`src/rtl/demux_pkg.sv`:
```
// Shared constants and helpers for the buffered 1-to-4 byte demultiplexer.
package demux_pkg;

  localparam int NUM_CH = 4;
  localparam int SEL_W  = 2;
  localparam int BYTE_W = 8;

  typedef logic [BYTE_W-1:0] byte_t;

  function automatic int unsigned ch_offset(input int unsigned ch);
    return ch * BYTE_W;
  endfunction

endpackage

```
`src/rtl/demux_8_2_buffered_byte_fifo.sv`:
```
// DEPTH-entry synchronous byte FIFO; head is the entry at the read pointer.
module byte_fifo
  import demux_pkg::*;
#(
  parameter int DEPTH = 2
) (
  input  logic  clk,
  input  logic  rst_n,
  input  logic  push,
  input  logic  pop,
  input  byte_t wr_data,
  output logic  full,
  output logic  empty,
  output byte_t head
);

  localparam int PTR_W = $clog2(DEPTH);
  localparam int CNT_W = PTR_W + 1;
  localparam logic [CNT_W-1:0] FULL_CNT = CNT_W'(DEPTH);

  byte_t            mem_q [DEPTH];
  byte_t            mem_d [DEPTH];
  logic [PTR_W-1:0] wr_ptr_q, wr_ptr_d;
  logic [PTR_W-1:0] rd_ptr_q, rd_ptr_d;
  logic [CNT_W-1:0] count_q, count_d;
  logic             do_push, do_pop;

  assign full  = (count_q == FULL_CNT);
  assign empty = (count_q == '0);
  assign head  = mem_q[rd_ptr_q];

  always_comb begin
    mem_d    = mem_q;
    wr_ptr_d = wr_ptr_q;
    rd_ptr_d = rd_ptr_q;
    count_d  = count_q;
    do_push  = push && !full;
    do_pop   = pop && !empty;
    if (do_push) begin
      mem_d[wr_ptr_q] = wr_data;
      wr_ptr_d        = wr_ptr_q + PTR_W'(1);
    end
    if (do_pop) begin
      rd_ptr_d = rd_ptr_q + PTR_W'(1);
    end
    // A simultaneous push and pop leaves the occupancy unchanged.
    case ({do_push, do_pop})
      2'b10:   count_d = count_q + CNT_W'(1);
      2'b01:   count_d = count_q - CNT_W'(1);
      default: count_d = count_q;
    endcase
  end

  always_ff @(posedge clk or negedge rst_n) begin
    if (!rst_n) begin
      for (int i = 0; i < DEPTH; i++) begin
        mem_q[i] <= '0;
      end
      wr_ptr_q <= '0;
      rd_ptr_q <= '0;
      count_q  <= '0;
    end else begin
      mem_q    <= mem_d;
      wr_ptr_q <= wr_ptr_d;
      rd_ptr_q <= rd_ptr_d;
      count_q  <= count_d;
    end
  end

endmodule

```
`src/rtl/demux_8_2_buffered.sv`:
```
// Steers one byte stream into four per-destination FIFOs drained independently.
module demux_8_2_buffered
  import demux_pkg::*;
#(
  parameter int DEPTH = 2
) (
  input  logic                     clk,
  input  logic                     rst_n,
  input  logic [BYTE_W-1:0]        in_data,
  input  logic [SEL_W-1:0]         in_sel,
  input  logic                     in_valid,
  output logic                     in_ready,
  output logic [NUM_CH*BYTE_W-1:0] out_data,
  output logic [NUM_CH-1:0]        out_valid,
  input  logic [NUM_CH-1:0]        out_ready
);

  logic [NUM_CH-1:0] full;
  logic [NUM_CH-1:0] empty;
  logic [NUM_CH-1:0] push_en;
  byte_t             head [NUM_CH];

  // Readiness depends only on the selected channel's fill state, never on out_ready.
  assign in_ready  = !full[in_sel];
  assign out_valid = ~empty;

  for (genvar k = 0; k < NUM_CH; k++) begin : g_ch
    assign push_en[k] = in_valid && in_ready && (in_sel == SEL_W'(k));
    assign out_data[ch_offset(k) +: BYTE_W] = head[k];

    byte_fifo #(
      .DEPTH(DEPTH)
    ) u_fifo (
      .clk    (clk),
      .rst_n  (rst_n),
      .push   (push_en[k]),
      .pop    (out_ready[k]),
      .wr_data(in_data),
      .full   (full[k]),
      .empty  (empty[k]),
      .head   (head[k])
    );
  end

endmodule

```
`config.mk`:
```
export PLATFORM = asap7
export DESIGN_NAME = demux_8_2_buffered
export DESIGN_NICKNAME = d
export VERILOG_FILES = /design/src/rtl/demux_pkg.sv /design/src/rtl/demux_8_2_buffered_byte_fifo.sv /design/src/rtl/demux_8_2_buffered.sv
export SDC_FILE = /design/constraint.sdc
export NUM_CORES = 1
export LEC_CHECK = 0
export ABC_AREA = 1
export BUFFER_PORTS_ARGS = -buffer_cell BUFx2_ASAP7_75t_R
export CAP_MARGIN = 20
export CORE_MARGIN = 1.5
export CORE_UTILIZATION = 60
export CORNER = WC
export CTS_CLUSTER_DIAMETER = 8
export DETAILED_ROUTE_END_ITERATION = 6
export HOLD_SLACK_MARGIN = 15.0
export PLACE_DENSITY = 0.83
export RECOVER_POWER = 50
export SKIP_CTS_REPAIR_TIMING = 1
export SLEW_MARGIN = 20
export SYNTH_ARGS = -nofsm -noshare
export SYNTH_HDL_FRONTEND = slang
export SYNTH_HIERARCHICAL = 1
export SYNTH_MINIMUM_KEEP_SIZE = 0
export SYNTH_SLANG_ARGS = --single-unit
```
`constraint.sdc`:
```
# times in ps, capacitances in fF
create_clock -name clk -period 600 [get_ports clk]
set_input_delay 90 -clock clk [delete_from_list [all_inputs] [get_ports clk]]
set_output_delay 90 -clock clk [all_outputs]
set_load 0.5 [all_outputs]
```
==> run summary, run 1 <==
### Worst setup path
• 1 — total buffers and inverters traversed by the critical path
• 17 — biggest fanout along the worst timing path
• 11 — R2R cell count
• g_ch[2].u_fifo/count_q[0]$_DFFE_PN0P_ — RR Startpoint
• 510 ps — Req. time, crit path
• flip-flop — kind of launch point of the worst setup path
• g_ch[3].u_fifo/mem_q[6]$_DFFE_PN0P_ — R2R Path End
• NOR2x1 -> AO21x1 -> BUFx2 — cell breakdown of the critical path
• 194 ps — maximum single-stage delay on the critical path
• flip-flops — Worst path top cell family by delay
• DFFASRHQNx1 — Critical-path top delay cell
• 96 ps — reg-to-reg slack, setup
• reg2out — WS Path Type
• 418 ps — arrival time reported for the critical path endpoint
• output pin — crit end category

### CTS
• 92 ps — worst skew pair latency
• 36 ps — clock slew at reported path FFs
• 80 — number of sinks driven by the clock tree
• 3 — depth of the CTS H-tree
• 9 — TritonCTS Buffers
• BUFx4 — clock root buffer master
• done — clock tree from TritonCTS
• 2 — number of buffers between clock root and the deepest sink

### Min path
• 4 — depth of the worst hold-timing path
• in2reg — path category of the worst min-delay check
• g_ch[1].u_fifo/count_q[1]$_DFFE_PN0P_ — worst-case hold path end point
• out_ready[1] — worst min-delay path startpoint

### Synth
• 2.817% — xor/xnor share of the synthesized area
• compound AO/OA/AOI/OAI gates — main combinational cell family by area after synthesis
• OAI21x1 — most repeated cell in the gate-level netlist after synthesis
• 10.29% — Simple-Gate Fraction of Synth Area
• 80 — register bit count reported by yosys
• DFFASRHQNx1 — post-synthesis cell type with the largest combined area
• 30.05% — post-synthesis compound-gate area fraction
• 0.1342 um^2 — Syn Area/Cell
• 68.32 um^2 — area of the mapped netlist
• 44.39% — register area share after synthesis
• 36 — total of warnings raised by yosys
• 0% — adder and majority cell fraction of the synthesized area
• 20 — count of different cell masters after synthesis
• 44.39% — share of Yosys cell area claimed by the top area cell type
• 509 — number of cells produced by synthesis
• DFFASRHQNx1 — predominant post-synthesis flop cell
• DFFASRHQNx1 (44%), OAI21x1 (23%), INVx1 (7.6%), NOR2x1 (6.5%), AO21x1 (5.1%) — biggest area contributors in the synthesized netlist
• OAI21x1 (134), INVx1 (118), DFFASRHQNx1 (80), NOR2x1 (51), AO21x1 (40) — most common library cells after synthesis
• 100.0% — Synth async-reset ratio

### Routing
• 2 — DRT Pass-1 Iters
• 6.337 — ratio of routed vias to standard cells
• 4569 — total number of vias
• 0 — remaining antenna violation count after routing
• 1.251 mm — final wirelength
• 54 — First DRT Iteration DRCs
• 1.735 um — WL/cell
• 0 — DRC violations left

### Die
• 54 — io pins
• 186.9 um^2 — total die area
• 13.67 um — die boundary height
• 39 — std cell rows
• 13.67 um — horizontal die dimension
• 112.0 um^2 — floorplan core area
• 60.99% — initial cell density of the core

### Global routing
• M2 — peak-usage layer in the global routing report
• 2.041 mm — first-pass GRT wire length
• 8.570% — total track usage
• 18.11% — M3 usage
• 18.75% — M2 usage
• 2.566% — global routing M4 resource utilization
• 45 — largest net degree at the start of global routing
• 4376 — vias in the first global route
• 0 — grt total ovfl

### STA
• 0 — Setup-failing EPs final
• 84.71% — share of the clock period used by the worst path
• 302.7 ps — transition time at the pin with the least slew margin
• 5.394% — Worst slew margin
• 1967 MHz — highest attainable clock frequency
• 0 — count of final max-slew check failures
• 0 — number of hold-slack violations in the final timing report
• false — unrepaired setup endpoints after global routing
• 39.29 ps — Min Hold Slack
• 6.436 ps — clk_skew
• 508.3 ps — Tmin final
• 0 ps — setup_tns

### Finish
• 657 — Final Net Count
• 78.27 um^2 — final instance area
• 14.55% — Layout area overhead
• 0 — diodes inserted
• 17.11% — ratio of cells with drive above 1 in the final layout

### Pwr
• 4.018 mV — worst IR drop on VDD
• 686.9 nW — cell leakage power
• 8120 mW/mm^2 — total power divided by cell area

### Flow run
• 0 — max-cap viol count

### Placed design
• 53 — count of buffers from port buffering
• 925.6 um — HPWL Detailed
• 0.5428 — Final Wtd Congestion
• 76.30 um^2 — dpl cell area

### Run status
• completed — outcome

==> registers in the layout, summed over array words and instances, names as in the netlist <==
name	cells
g_ch.u_fifo/count_q	8
g_ch.u_fifo/mem_q	64
g_ch.u_fifo/rd_ptr_q	4
g_ch.u_fifo/wr_ptr_q	4
==> metrics by stage <==
stage / power [W] / instances / utilization (%) / setup slack [ps]
floorplan: 0.0004929 / 585 / - / 163.0
global placement: 0.0005508 / 701 / 67.85 / 95.50
detailed placement: 0.0005580 / 703 / 68.11 / 101.1
CTS: 0.0006337 / 717 / 69.58 / 89.06
global route: 0.0006638 / 721 / 69.87 / 66.20
finish: 0.0006355 / 721 / 69.87 / 91.73
==> worst reg2reg max path: cells and delay by family, from the launching register on <==
kind	cells	stage delay (ps)
and+or+nand+nor	5	155
buffers and inverters	3	77
AOI/OAI and AO/OA	3	95
DFF	1	144
==> final cells by class <==
cell class	instances	area (um^2)
clock inverters	2	0.1458
clock buffers	12	1.502
flip-flops and latches	80	30.33
tie cells	80	3.499
repair buffers	69	5.322
inverters	126	5.745
multi-input cells	274	29.45
well taps	78	2.274
fillers	612	33.75
==> report_power, final <==
part           switching [W]  leakage (nW)  internal (W)
registers          0.0000446           181      0.000205
logic               0.000170           477      0.000137
clock network      0.0000410          28.8     0.0000375
total               0.000256           687      0.000379
==> layer usage <==
layer	up-vias	wire, um
M7	-	0
M6	0	0
M5	0	41
M4	41	125
M3	244	650
M2	2533	434
M1	1751	-
==> layout by cell type (no fill, tap or decap), drive strengths merged <==
cell and instances:
OAI21 134, INV 128, BUF 81, DFFASRHQN 80, TIEHI 80, NOR2 51
AO21 40, AOI21 12, XOR2 12, NAND2 11, AND2 6, AND3 4
AND4 2, NOR3 2
==> kinds of logic (layout without fill, tap and decap cells) <==
family	count (synthesis)	in the layout
buf+inv	151	209
xor+xnor	12	12
simple gates	76	76
other cells	4	80
flops	80	80
compound gates	186	186
==> how the worst max path moves through the flow <==
stage	from	to	slack, ps	depth (start not counted)
final	g_ch[1].u_fifo/rd_ptr_q$_DFFE_PN0P_	out_data[8]	92	3
after global routing	g_ch[0].u_fifo/count_q[1]$_DFFE_PN0P_	g_ch[1].u_fifo/mem_q[13]$_DFFE_PN0P_	66	9
after CTS	g_ch[2].u_fifo/count_q[0]$_DFFE_PN0P_	in_ready	89	8
after detailed placement	g_ch[2].u_fifo/count_q[0]$_DFFE_PN0P_	g_ch[3].u_fifo/mem_q[8]$_DFFE_PN0P_	101	12
after global placement	g_ch[2].u_fifo/count_q[0]$_DFFE_PN0P_	g_ch[3].u_fifo/wr_ptr_q$_DFFE_PN0P_	96	9
after floorplan	g_ch[0].u_fifo/count_q[0]$_DFFE_PN0P_	g_ch[2].u_fifo/mem_q[0]$_DFFE_PN0P_	163	12
Power figures use the tool's default switching activity.
==> run 2: changes to the inputs <==
==> constraint.sdc (replaced) <==
# times in ps, capacitances in fF
create_clock -name clk -period 469 [get_ports clk]
set_input_delay 70.35 -clock clk [delete_from_list [all_inputs] [get_ports clk]]
set_output_delay 70.35 -clock clk [all_outputs]
set_load 0.5 [all_outputs]
==> run 2 against run 1 <==
Against the previous run:
- combinational power rose by 32%
- first-iteration DRC count rose by 24%
- non-clock buffer count rose by 11
- die area did not move
==> run summary, run 2 (synthesis results as in run 1) <==
### Pwr
• 13.3% — clock share of power
• 0.0003280 W — power spent charging and discharging nets
• 702.9 nW — cell leakage power
• 0.0004930 W — cell internal pwr
• 49.7% — part of the total power dissipated in combinational logic
• 4.499 mV — worst IR drop on VDD
• 37.0% — power share of the sequential group
• 0.0008217 W — total chip power
• 10360 mW/mm^2 — total power divided by cell area
• 39.92% — Sw Share

### Worst setup path
• INVx4 -> NOR2x1 -> INVx1 -> NOR2x1 -> NOR2x1 -> AND4x2 -> INVx1 -> AOI21x1 -> NAND2x1 -> OAI21x1 — cell breakdown of the critical path
• reg2reg — WS Path Type
• 527 ps — Req. time, crit path
• NOR2x1 — most used cell along the critical path
• flip-flop — crit end category
• flip-flop — kind of launch point of the worst setup path
• 521 ps — arrival time reported for the critical path endpoint
• DFFASRHQNx1 — Critical-path top delay cell
• 114 ps — maximum single-stage delay on the critical path
• 8 — biggest fanout along the worst timing path

### Routing
• 6.368 — ratio of routed vias to standard cells
• 0 — DRC violations left
• 1.244 mm — final wirelength
• 4674 — total number of vias
• 1.695 um — WL/cell
• 0 — remaining antenna violation count after routing
• 67 — First DRT Iteration DRCs
• 3 — DRT Pass-1 Iters

### Placed design
• 938.9 um — HPWL Detailed
• 8.043 ps — worst slack at placement
• 53 — count of buffers from port buffering
• 0.5446 — Final Wtd Congestion
• 717 — placed cell count

### Global routing
• 38 — largest net degree at the start of global routing
• 8.767% — total track usage
• 4505 — vias in the first global route
• 2.094 mm — first-pass GRT wire length
• 0 — grt total ovfl

### Finish
• 0 — diodes inserted
• OAI21x1 — commonest non-fill, non-tap cell in the layout
• g_ch.u_fifo/mem_q — Largest Register
• 19.51% — ratio of cells with drive above 1 in the final layout
• 64 — max reg flops
• 621 — Fillers
• 734 — Non-Filler Instances
• 16.09% — Layout area overhead
• OAI21x1 (134), INVx1 (117), DFFASRHQNx1 (80), TIEHIx1 (80), BUFx2 (78) — highest-count cells in the layout ignoring fill and taps
• 668 — Final Net Count
• g_ch.u_fifo/mem_q x64, g_ch.u_fifo/count_q x8 — registers with the most flip-flops

### STA
• 20.23% — Worst slew margin
• 6.175 ps — final critical-path setup slack
• 255.3 ps — transition time at the pin with the least slew margin
• true — unrepaired setup endpoints after global routing
• 6.245 ps — clk_skew
• 0 — Setup-failing EPs final
• 462.8 ps — Tmin final
• 2161 MHz — highest attainable clock frequency
• 98.68% — share of the clock period used by the worst path
• 0 — number of hold-slack violations in the final timing report
• 0 — count of final max-slew check failures

### Run status
• completed — outcome

### Die
• 39 — std cell rows
• 13.67 um — horizontal die dimension
• 112.0 um^2 — floorplan core area
• 60.99% — initial cell density of the core
• 54 — io pins
• 186.9 um^2 — total die area
• 13.67 um — die boundary height

### CTS
• 80 — number of sinks driven by the clock tree
• 37 ps — clock slew at reported path FFs
• done — clock tree from TritonCTS
• 9 — TritonCTS Buffers
• 2 — number of buffers between clock root and the deepest sink
• 92 ps — worst skew pair latency
• BUFx4 — clock root buffer master
• 3 — depth of the CTS H-tree

### Flow run
• 0 — max-cap viol count

### Min path
• in2reg — path category of the worst min-delay check

-- run 2: cell types whose count changed in the layout (fill, tap and decap cells not counted), sizes merged --
cell  before  now
BUF       81   93
INV      128  129
-- run 2: path summary, 6_finish.rpt --
| path | slack, ps | startpoint | cells past startpoint | endpoint |
|---|---|---|---|---|
| worst max-delay path | 6 | g_ch[0].u_fifo/count_q[0]$_DFFE_PN0P_ | 10 | g_ch[0].u_fifo/mem_q[7]$_DFFE_PN0P_ |
| worst min-delay path | 19 | out_ready[0] | 4 | g_ch[0].u_fifo/count_q[1]$_DFFE_PN0P_ |
| worst max register to register | 6 | g_ch[0].u_fifo/count_q[0]$_DFFE_PN0P_ | 10 | g_ch[0].u_fifo/mem_q[7]$_DFFE_PN0P_ |
| worst min register to register | 93 | g_ch[3].u_fifo/mem_q[10]$_DFFE_PN0P_ | 3 | g_ch[3].u_fifo/mem_q[10]$_DFFE_PN0P_ |
| max in group asynchronous | 209 | rst_n | 3 | g_ch[1].u_fifo/mem_q[13]$_DFFE_PN0P_ |
| min in group asynchronous | 41 | rst_n | 2 | g_ch[0].u_fifo/mem_q[6]$_DFFE_PN0P_ |
-- run 2: critical path: cells and delay by family (launching register included) --
family          cells  cell delay, ps
simple gates        5             182
buf+inv             3              65
compound gates      2              64
flops               1             114
-- run 2: layer usage --
metal / wire, um / track usage (%) / share of wire, % / up-vias
M6: 0 / 0 / 0 / 0
M2: 404 / 19.04 / 32 / 2590
M7: 0 / 0 / 0 / -
M5: 41 / 2.682 / 3.3 / 0
M4: 128 / 2.135 / 10 / 40
M1: - / - / - / 1775
M3: 670 / 18.85 / 54 / 269
-- run 2: cell type report --
type | instances | area, um^2 | share of cell area, %
tie cells | 80 | 3.499 | 4.412
multi-input cells | 274 | 29.60 | 37.32
inverters | 126 | 5.759 | 7.261
flip-flops and latches | 80 | 30.33 | 38.24
clock inverters | 3 | 0.2333 | 0.2941
repair buffers | 80 | 5.919 | 7.463
well taps | 78 | 2.274 | 2.868
clock buffers | 13 | 1.706 | 2.151
-- run 2: per-stage QoR --
step	cell area, um^2	util (%)	hold slack, ps	setup TNS [ps]
5_1_grt	79.32	70.81	15.99	-287.9
3_3_place_gp	77.27	68.98	93.61	0
4_1_cts	79.21	70.71	-5.090	0
6_report	79.32	70.81	19.41	0
2_1_floorplan	71.65	-	42.10	0
3_5_place_dp	77.27	68.98	94.82	0
-- run 2: power groups by stage --
stage / Sequential (W) / Combinational (W) / Clock [W]
4_1_cts: 0.000304 / 0.000411 / 0.000110
5_1_grt: 0.000309 / 0.000435 / 0.000116
3_3_place_gp: 0.000307 / 0.000404 / 0
6_report: 0.000304 / 0.000408 / 0.000110
2_1_floorplan: 0.000299 / 0.000332 / 0
3_5_place_dp: 0.000309 / 0.000410 / 0
==> run 3: changes to the inputs <==
--- a/config.mk
+++ b/config.mk
@@ -5,16 +5,15 @@
 export SDC_FILE = /design/constraint.sdc
 export NUM_CORES = 1
 export LEC_CHECK = 0
-export ABC_AREA = 1
 export BUFFER_PORTS_ARGS = -buffer_cell BUFx2_ASAP7_75t_R
 export CAP_MARGIN = 20
 export CORE_MARGIN = 1.5
-export CORE_UTILIZATION = 60
+export CORE_UTILIZATION = 59
 export CORNER = WC
 export CTS_CLUSTER_DIAMETER = 8
 export DETAILED_ROUTE_END_ITERATION = 6
 export HOLD_SLACK_MARGIN = 15.0
-export PLACE_DENSITY = 0.83
+export PLACE_DENSITY = 0.82
 export RECOVER_POWER = 50
 export SKIP_CTS_REPAIR_TIMING = 1
 export SLEW_MARGIN = 20
==> run 3 against run 2 <==
Against the previous run:
- via count down 11%
- hold slack improved by 5.0 ps
- maximum frequency decreased by 0.67%
- combinational power is 15% lower
- critical path depth down 4
- clock power is 24% lower
- largest cell class unchanged
==> run summary, run 3 <==
### Placed design
• 628 — placed cell count
• 0.5482 — Final Wtd Congestion
• 783.3 um — HPWL Detailed
• 53 — count of buffers from port buffering
• 27.99 ps — worst slack at placement

### Synth
• 22 — count of different cell masters after synthesis
• DFFASRHQNx1 — most repeated cell in the gate-level netlist after synthesis
• 0.1445 um^2 — Syn Area/Cell
• 80 — register bit count reported by yosys
• DFFASRHQNx1 (48%), OA21x2 (10%), NAND2x1 (9.1%), AO21x1 (5.7%), NOR2x1 (4.6%) — biggest area contributors in the synthesized netlist
• 48.35% — register area share after synthesis
• 62.72 um^2 — area of the mapped netlist
• DFFASRHQNx1 — predominant post-synthesis flop cell
• DFFASRHQNx1 (80), NAND2x1 (65), OA21x2 (64), INVx1 (53), AO21x1 (41) — most common library cells after synthesis
• 434 — number of cells produced by synthesis
• 36 — total of warnings raised by yosys
• 100.0% — Synth async-reset ratio
• DFFASRHQNx1 — post-synthesis cell type with the largest combined area
• 48.35% — share of Yosys cell area claimed by the top area cell type

### Die
• 13.31 um — horizontal die dimension
• 13.31 um — die boundary height
• 61.19% — initial cell density of the core
• 54 — io pins
• 102.5 um^2 — floorplan core area
• 177.2 um^2 — total die area
• 37 — std cell rows

### STA
• 0 — count of final max-slew check failures
• 0 — Setup-failing EPs final
• 0 ps — setup_tns
• 304.9 ps — transition time at the pin with the least slew margin
• 99.35% — share of the clock period used by the worst path
• 4.710% — Worst slew margin
• 9.360 ps — clk_skew
• 465.9 ps — Tmin final
• 0 — number of hold-slack violations in the final timing report
• 3.061 ps — final critical-path setup slack
• 2146 MHz — highest attainable clock frequency
• true — unrepaired setup endpoints after global routing

### Routing
• 1.686 um — WL/cell
• 0 — remaining antenna violation count after routing
• 6.258 — ratio of routed vias to standard cells
• 1.116 mm — final wirelength
• 0 — DRC violations left
• 2 — DRT Pass-1 Iters
• 4143 — total number of vias
• 96 — First DRT Iteration DRCs

### Pwr
• 11.2% — clock share of power
• 4.404 mV — worst IR drop on VDD
• 0.0005117 W — cell internal pwr
• 0.0007519 W — total chip power
• 10310 mW/mm^2 — total power divided by cell area
• 650.3 nW — cell leakage power
• 0.0002395 W — power spent charging and discharging nets
• 42.5% — power share of the sequential group
• 31.85% — Sw Share
• 46.3% — part of the total power dissipated in combinational logic

### Global routing
• 0 — grt total ovfl
• 1.828 mm — first-pass GRT wire length
• 47 — largest net degree at the start of global routing
• 7.769% — total track usage
• 3865 — vias in the first global route

### CTS
• 2 — number of buffers between clock root and the deepest sink
• 51 ps — clock slew at reported path FFs
• 9 — TritonCTS Buffers
• BUFx2 — clock root buffer master
• done — clock tree from TritonCTS
• 3 — depth of the CTS H-tree
• 80 — number of sinks driven by the clock tree
• 97 ps — worst skew pair latency

### Flow run
• 0 — max-cap viol count

### Finish
• 529 — Fillers
• 71.12% — core occupancy in the finished layout
• g_ch.u_fifo/mem_q x64, g_ch.u_fifo/count_q x8 — registers with the most flip-flops
• 602 — Final Net Count
• BUFx2 (94), DFFASRHQNx1 (80), TIEHIx1 (80) — highest-count cells in the layout ignoring fill and taps
• 662 — Non-Filler Instances
• 64 — max reg flops
• 26.23 um^2 — area taken by multi-input logic gates
• 30.33 um^2 — Seq. cell area
• BUFx2 — commonest non-fill, non-tap cell in the layout
• 0 — diodes inserted
• g_ch.u_fifo/mem_q — Largest Register
• 16.23% — Layout area overhead
• 38.27% — ratio of cells with drive above 1 in the final layout

### Worst setup path
• 2 — biggest fanout along the worst timing path
• output pin — crit end category
• 399 ps — Req. time, crit path
• reg2out — WS Path Type
• 396 ps — arrival time reported for the critical path endpoint
• flip-flop — kind of launch point of the worst setup path

### Min path
• in2reg — path category of the worst min-delay check

### Run status
• completed — outcome

==> run 3: per-stage QoR <==
stage	hold WS, ps	cell area [um^2]
finish	24.37	72.90
global route	18.34	72.90
CTS	-12.21	71.22
detailed placement	102.6	69.90
global placement	103.0	69.90
floorplan	42.10	66.08
==> run 3: worst max-delay path, stage by stage, from the launching register on <==
cell,delay (ps)
DFFASRHQNx1,104
INVx1,24
AND2x2,36
NAND2x1,15
OA211x2,54
AO21x2,40
BUFx3,27
==> run 3: layout make-up <==
| type | count | share of cell area [%] |
|---|---|---|
| Sequential cell | 80 | 41.60 |
| Multi-Input combinational cell | 269 | 35.98 |
| Timing Repair Buffer | 88 | 9.220 |
| Tie cell | 80 | 4.800 |
| Inverter | 57 | 3.620 |
| Tap cell | 74 | 2.960 |
| Clock buffer | 14 | 1.820 |
==> run 3: cells by family (layout without fill, tap and decap cells) <==
family	after synthesis	after routing	share of synthesized area, %
AO/OA/AOI/OAI	131	131	21.50
AND/OR/NAND/NOR	130	130	18.27
buffers and inverters	81	159	9.554
flip-flops	80	80	48.35
XOR/XNOR	8	8	2.046
other	4	80	0.2789
==> run 3: metal layers <==
metal	up-vias	GRT usage [%]	routed length, um
M5	0	2.689	39
M1	1599	-	-
M2	2260	17.75	415
M7	-	0	0
M6	0	0	0
M3	239	15.61	560
M4	45	1.996	101
==> run 3: path summary, 6_finish.rpt <==
kind,start,end,slack (ps),depth (start not counted)
max reg2reg,g_ch[0].u_fifo/count_q[1]$_DFFE_PN0P_,g_ch[0].u_fifo/mem_q[6]$_DFFE_PN0P_,20,8
max,g_ch[2].u_fifo/count_q[1]$_DFFE_PN0P_,in_ready,3,6
min reg2reg,g_ch[2].u_fifo/mem_q[5]$_DFFE_PN0P_,g_ch[2].u_fifo/mem_q[5]$_DFFE_PN0P_,102,2
min,out_ready[2],g_ch[2].u_fifo/count_q[1]$_DFFE_PN0P_,24,3
max in group asynchronous,rst_n,g_ch[2].u_fifo/mem_q[12]$_DFFE_PN0P_,287,4
min in group asynchronous,rst_n,g_ch[2].u_fifo/mem_q[4]$_DFFE_PN0P_,84,4
==> run 3: power by group through the flow <==
stage | registers [W] | clock network, W | logic, W
finish | 0.000320 | 0.0000840 | 0.000348
global route | 0.000325 | 0.0000890 | 0.000370
CTS | 0.000342 | 0.0000841 | 0.000319
detailed placement | 0.000346 | 0 | 0.000318
global placement | 0.000345 | 0 | 0.000313
floorplan | 0.000317 | 0 | 0.000270
